$ cat src/rtl/digital_trainer_kit.sv
// Two-input logic-gate trainer. Each switch input is synchronized, optionally
// debounced, and the seven basic gate results are registered together.
`timescale 1ns/1ps
module digital_trainer_kit #(
    parameter int unsigned SYNC_STAGES     = 2,
    parameter int unsigned DEBOUNCE_CYCLES = 0
) (
    input  logic clk,
    input  logic rst_n,
    input  logic a,
    input  logic b,
    output logic and_out,
    output logic or_out,
    output logic not_a,
    output logic nand_out,
    output logic nor_out,
    output logic xor_out,
    output logic xnor_out
);

    localparam int unsigned CntW = (DEBOUNCE_CYCLES == 0) ? 1 : $clog2(DEBOUNCE_CYCLES + 1);

    // Index 0 is input A, index 1 is input B throughout.
    logic [1:0]                  raw;
    logic [1:0][SYNC_STAGES-1:0] sync_q;
    logic [1:0]                  sync_val;
    logic [1:0]                  acc;

    assign raw = {b, a};

    // Per-input shift chain; stage 0 samples the raw switch.
    always_ff @(posedge clk or negedge rst_n) begin
        if (!rst_n) begin
            sync_q <= '0;
        end else begin
            for (int i = 0; i < 2; i++) begin
                sync_q[i][0] <= raw[i];
                for (int s = 1; s < SYNC_STAGES; s++) begin
                    sync_q[i][s] <= sync_q[i][s-1];
                end
            end
        end
    end

    // Last stage of each chain is the synchronized value.
    always_comb begin
        sync_val = '0;
        for (int i = 0; i < 2; i++) begin
            sync_val[i] = sync_q[i][SYNC_STAGES-1];
        end
    end

    if (DEBOUNCE_CYCLES == 0) begin : g_no_db
        assign acc = sync_val;
    end else begin : g_db
        localparam logic [CntW-1:0] CntLast = CntW'(DEBOUNCE_CYCLES);

        logic [1:0][CntW-1:0] cnt_q, cnt_d;
        logic [1:0]           acc_q, acc_d;

        // Count edges of disagreement; accept on the edge the count would hit the limit.
        always_comb begin
            acc_d = acc_q;
            cnt_d = '0;
            for (int i = 0; i < 2; i++) begin
                if (sync_val[i] != acc_q[i]) begin
                    if (cnt_q[i] + CntW'(1) == CntLast) begin
                        acc_d[i] = sync_val[i];
                    end else begin
                        cnt_d[i] = cnt_q[i] + CntW'(1);
                    end
                end
            end
        end

        // Debounce state registers.
        always_ff @(posedge clk or negedge rst_n) begin
            if (!rst_n) begin
                cnt_q <= '0;
                acc_q <= '0;
            end else begin
                cnt_q <= cnt_d;
                acc_q <= acc_d;
            end
        end

        assign acc = acc_q;
    end

    // All seven gate results share one register stage so they update together.
    always_ff @(posedge clk or negedge rst_n) begin
        if (!rst_n) begin
            and_out  <= 1'b0;
            or_out   <= 1'b0;
            not_a    <= 1'b1;
            nand_out <= 1'b1;
            nor_out  <= 1'b1;
            xor_out  <= 1'b0;
            xnor_out <= 1'b1;
        end else begin
            and_out  <= acc[0] & acc[1];
            or_out   <= acc[0] | acc[1];
            not_a    <= ~acc[0];
            nand_out <= ~(acc[0] & acc[1]);
            nor_out  <= ~(acc[0] | acc[1]);
            xor_out  <= acc[0] ^ acc[1];
            xnor_out <= ~(acc[0] ^ acc[1]);
        end
    end

endmodule

$ cat config.mk
export PLATFORM = ihp-sg13g2
export DESIGN_NAME = digital_trainer_kit
export DESIGN_NICKNAME = d
export VERILOG_FILES = /design/src/rtl/digital_trainer_kit.sv
export SDC_FILE = /design/constraint.sdc
export NUM_CORES = 1
export LEC_CHECK = 0
export ABC_CLOCK_PERIOD_IN_PS = 800
export BUFFER_PORTS_ARGS = -buffer_cell sg13g2_buf_4
export CAP_MARGIN = 20
export CORE_AREA = 20 20 83 86
export CTS_CLUSTER_DIAMETER = 80
export DETAILED_ROUTE_END_ITERATION = 7
export DIE_AREA = 0 0 103 106
export SYNTH_ARGS = -nofsm -noshare
export SYNTH_HDL_FRONTEND = slang
export SYNTH_SLANG_ARGS = --single-unit
$ cat constraint.sdc
create_clock -name clk -period 0.8 [get_ports clk]
set_input_delay 0.08 -clock clk [delete_from_list [all_inputs] [get_ports clk]]
set_output_delay 0.08 -clock clk [all_outputs]
set_load 0.05 [all_outputs]
==> impl_metrics.toml <==
[floorplan]
nWellTaps = 0
die_x_um = 103
core.rowCount = 16
core_area_um2 = 3774
die-area_um2 = 10920
die_h_um = 106
ioPinCount = 11
start_util = 0.1659

[cells_and_area]
diodes = 0
utilization = 0.2240
drive_gt1_frac = 0.3684
area_growth_pct = 35.07
final_nets = 43

[yosys]
synth_flop_cell = "dfrbpq_1"
synth.most_common_cell = "dfrbpq_1"
synth_common_cells = "11 x dfrbpq_1, 4 x inv_1, 2 x and2_1, 2 x or2_1, 2 x xor2_1"
netlist_area_um2 = 626.0
synthSimpleGateAreaFrac = 0.05797
muxShareOfSynthArea = 0
ys_seq_area_frac = 0.8609
synthCells = 21
yosysTopAreaCellShare = 0.8609
synth.area.top_cells = "dfrbpq_1 86%, xor2_1 4.6%, inv_1 3.5%"
synth-compound-area-share = 0
yosys.area.top_type = "dfrbpq_1"
synth_comb_area_leader = "simple AND/OR/NAND/NOR gates"
yosysWarnings = 1
synth-xor-area-share = 0.04638
synthesis.nets = 25
synth-seq-cells = 11
postSynthAreaPerCell_um2 = 29.81
synth_cell_types = 5

[global_routing]
antenna_found_initial = 0
grt_overflow = 0
grtUsageTotal = 0.01243
grt_max_degree = 9
grt_pass1_vias = 200
grt_pass1_wl_mm = 1.252

[critical_path]
cp_max_fo = 1
worstReg2RegEnd = "xor_out"
worstPathArrival_ns = 0.49
rr_startpoint = "acc[0]"
critPathKind = "reg2out"
r2r_cells = 1
cp-end-kind = "output port"
reg2reg_slack_ns = 0.29
cp.required_ns = 0.72
crit_chain = "inv_1 > buf_4"
max_stage_delay_ns = 0.18
crit_slowest_cell = "dfrbpq_1"
critPathLaunchType = "flop"

[timing]
drv_fanout = 0
clock_skew_ns = 0.002444
finalCritPeriodShare = 0.7140
report.final.slew_viol_count = 0
worst_slew_pin_slew_ns = 0.1238
rsz0062_at_grt = "false"
min_period_ns = 0.5712
hold_violations = 0
fin_tns_setup_ns = 0
setup_viol = 0
max-slew-margin-rel = 0.9506
clock.fmax_mhz = 1751

[route]
antenna_left = 0
drt_first_iter_violations = 1
metal3_length_um = 465
dr_total_vias = 169
routed_wirelength_um = 799
drt-metal2-wl_um = 333
drt_first_pass_iters = 2
drc = 0
via_per_inst = 4.447
wl_metal4_um = 0
wl_per_cell_um = 21.03

[clock_tree]
clkLatencyLatePin_ns = 0.16
cts_tree = "done"
cts_resized = 0
htree_levels = 1
postCtsSetupRepairBufs = 0
cts_root_buffer = "buf_2"
cts_buffer_depth = 2
path_clk_slew_ns = 0.06
hold_buffers = 2
numCtsBuffers = 3
cts.sink_count = 11

[pwr]
worst_ir_drop_vdd_mv = 1.592
power_density_nw_per_um2 = 1231
leakage_nw = 187.3

[placement]
place.gp.congestion = 0.4964
port_buffers = 10

[min_path]
hold_path.class = "in2async"

[status]
outcome = "completed"

[flow_run]
drv_cap = 0
-- state kept, by name, summed over array words and instances, names as in the netlist --
register / count
or_out: 1
xnor_out: 1
acc: 2
nand_out: 1
xor_out: 1
not_a: 1
and_out: 1
sync_q: 2
nor_out: 1
-- through the flow --
step	worst slack (ns)	hold WS, ns	power (mW)	cells	area [µm²]
2_1_floorplan	0.3516	0.1122	0.8195	21	626.0
3_3_place_gp	0.3375	0.1720	0.8641	32	780.2
3_5_place_dp	0.3244	0.1721	0.8650	32	780.2
4_1_cts	0.2132	0.09117	1.052	38	845.5
5_1_grt	0.1804	0.07991	1.074	38	845.5
6_report	0.2288	0.09719	1.041	38	845.5
-- worst max-delay path by stage --
stage	start	endpoint	slack, ns	cells past startpoint
2_1_floorplan	acc[0]	xnor_out	0.35	1
3_3_place_gp	acc[0]	xor_out	0.34	1
3_5_place_dp	acc[0]	xnor_out	0.32	1
4_1_cts	xnor_out	xnor_out	0.21	2
5_1_grt	xnor_out	xnor_out	0.18	2
6_report	xnor_out	xnor_out	0.23	2
-- cell type report --
type | instances | area (µm²)
fill | 264 | 2928
sequential | 11 | 538.9
timing repair buffer | 13 | 186.9
multi-input combinational | 6 | 65.32
clock buffer | 3 | 27.22
inverter | 4 | 21.77
clock inverter | 1 | 5.443
-- where the power goes --
group / total, mW / internal (mW) / switching, mW
Clock: 0.181 / 0.0784 / 0.103
Sequential: 0.763 / 0.754 / 0.00905
Combinational: 0.0968 / 0.0420 / 0.0548
-- layout by cell type, fill, tap and decap left out --
cell type / count
dfrbpq_1: 11
buf_4: 10
inv_1: 5
buf_2: 4
or2_1: 2
and2_1: 2
xor2_1: 2
dlygate4sd3_1: 2
-- worst max-delay path: cells and delay by family (launching register included) --
family / cells / cell delay (ns)
flops: 1 / 0.18
buf+inv: 2 / 0.15
-- cells by family (layout without fill, tap and decap cells) --
family / Yosys count / after routing
flip-flops: 11 / 11
AND/OR/NAND/NOR: 4 / 4
buffers and inverters: 4 / 21
XOR/XNOR: 2 / 2
-- layer usage --
layer | share of wire | vias up | global-route usage
Metal2 | 0.42 | 65 | 0.02345
Metal5 | 0 | - | 0
Metal1 | - | 104 | -
Metal4 | 0 | 0 | 0
Metal3 | 0.58 | 0 | 0.02567
Power figures use the tool's default switching activity.
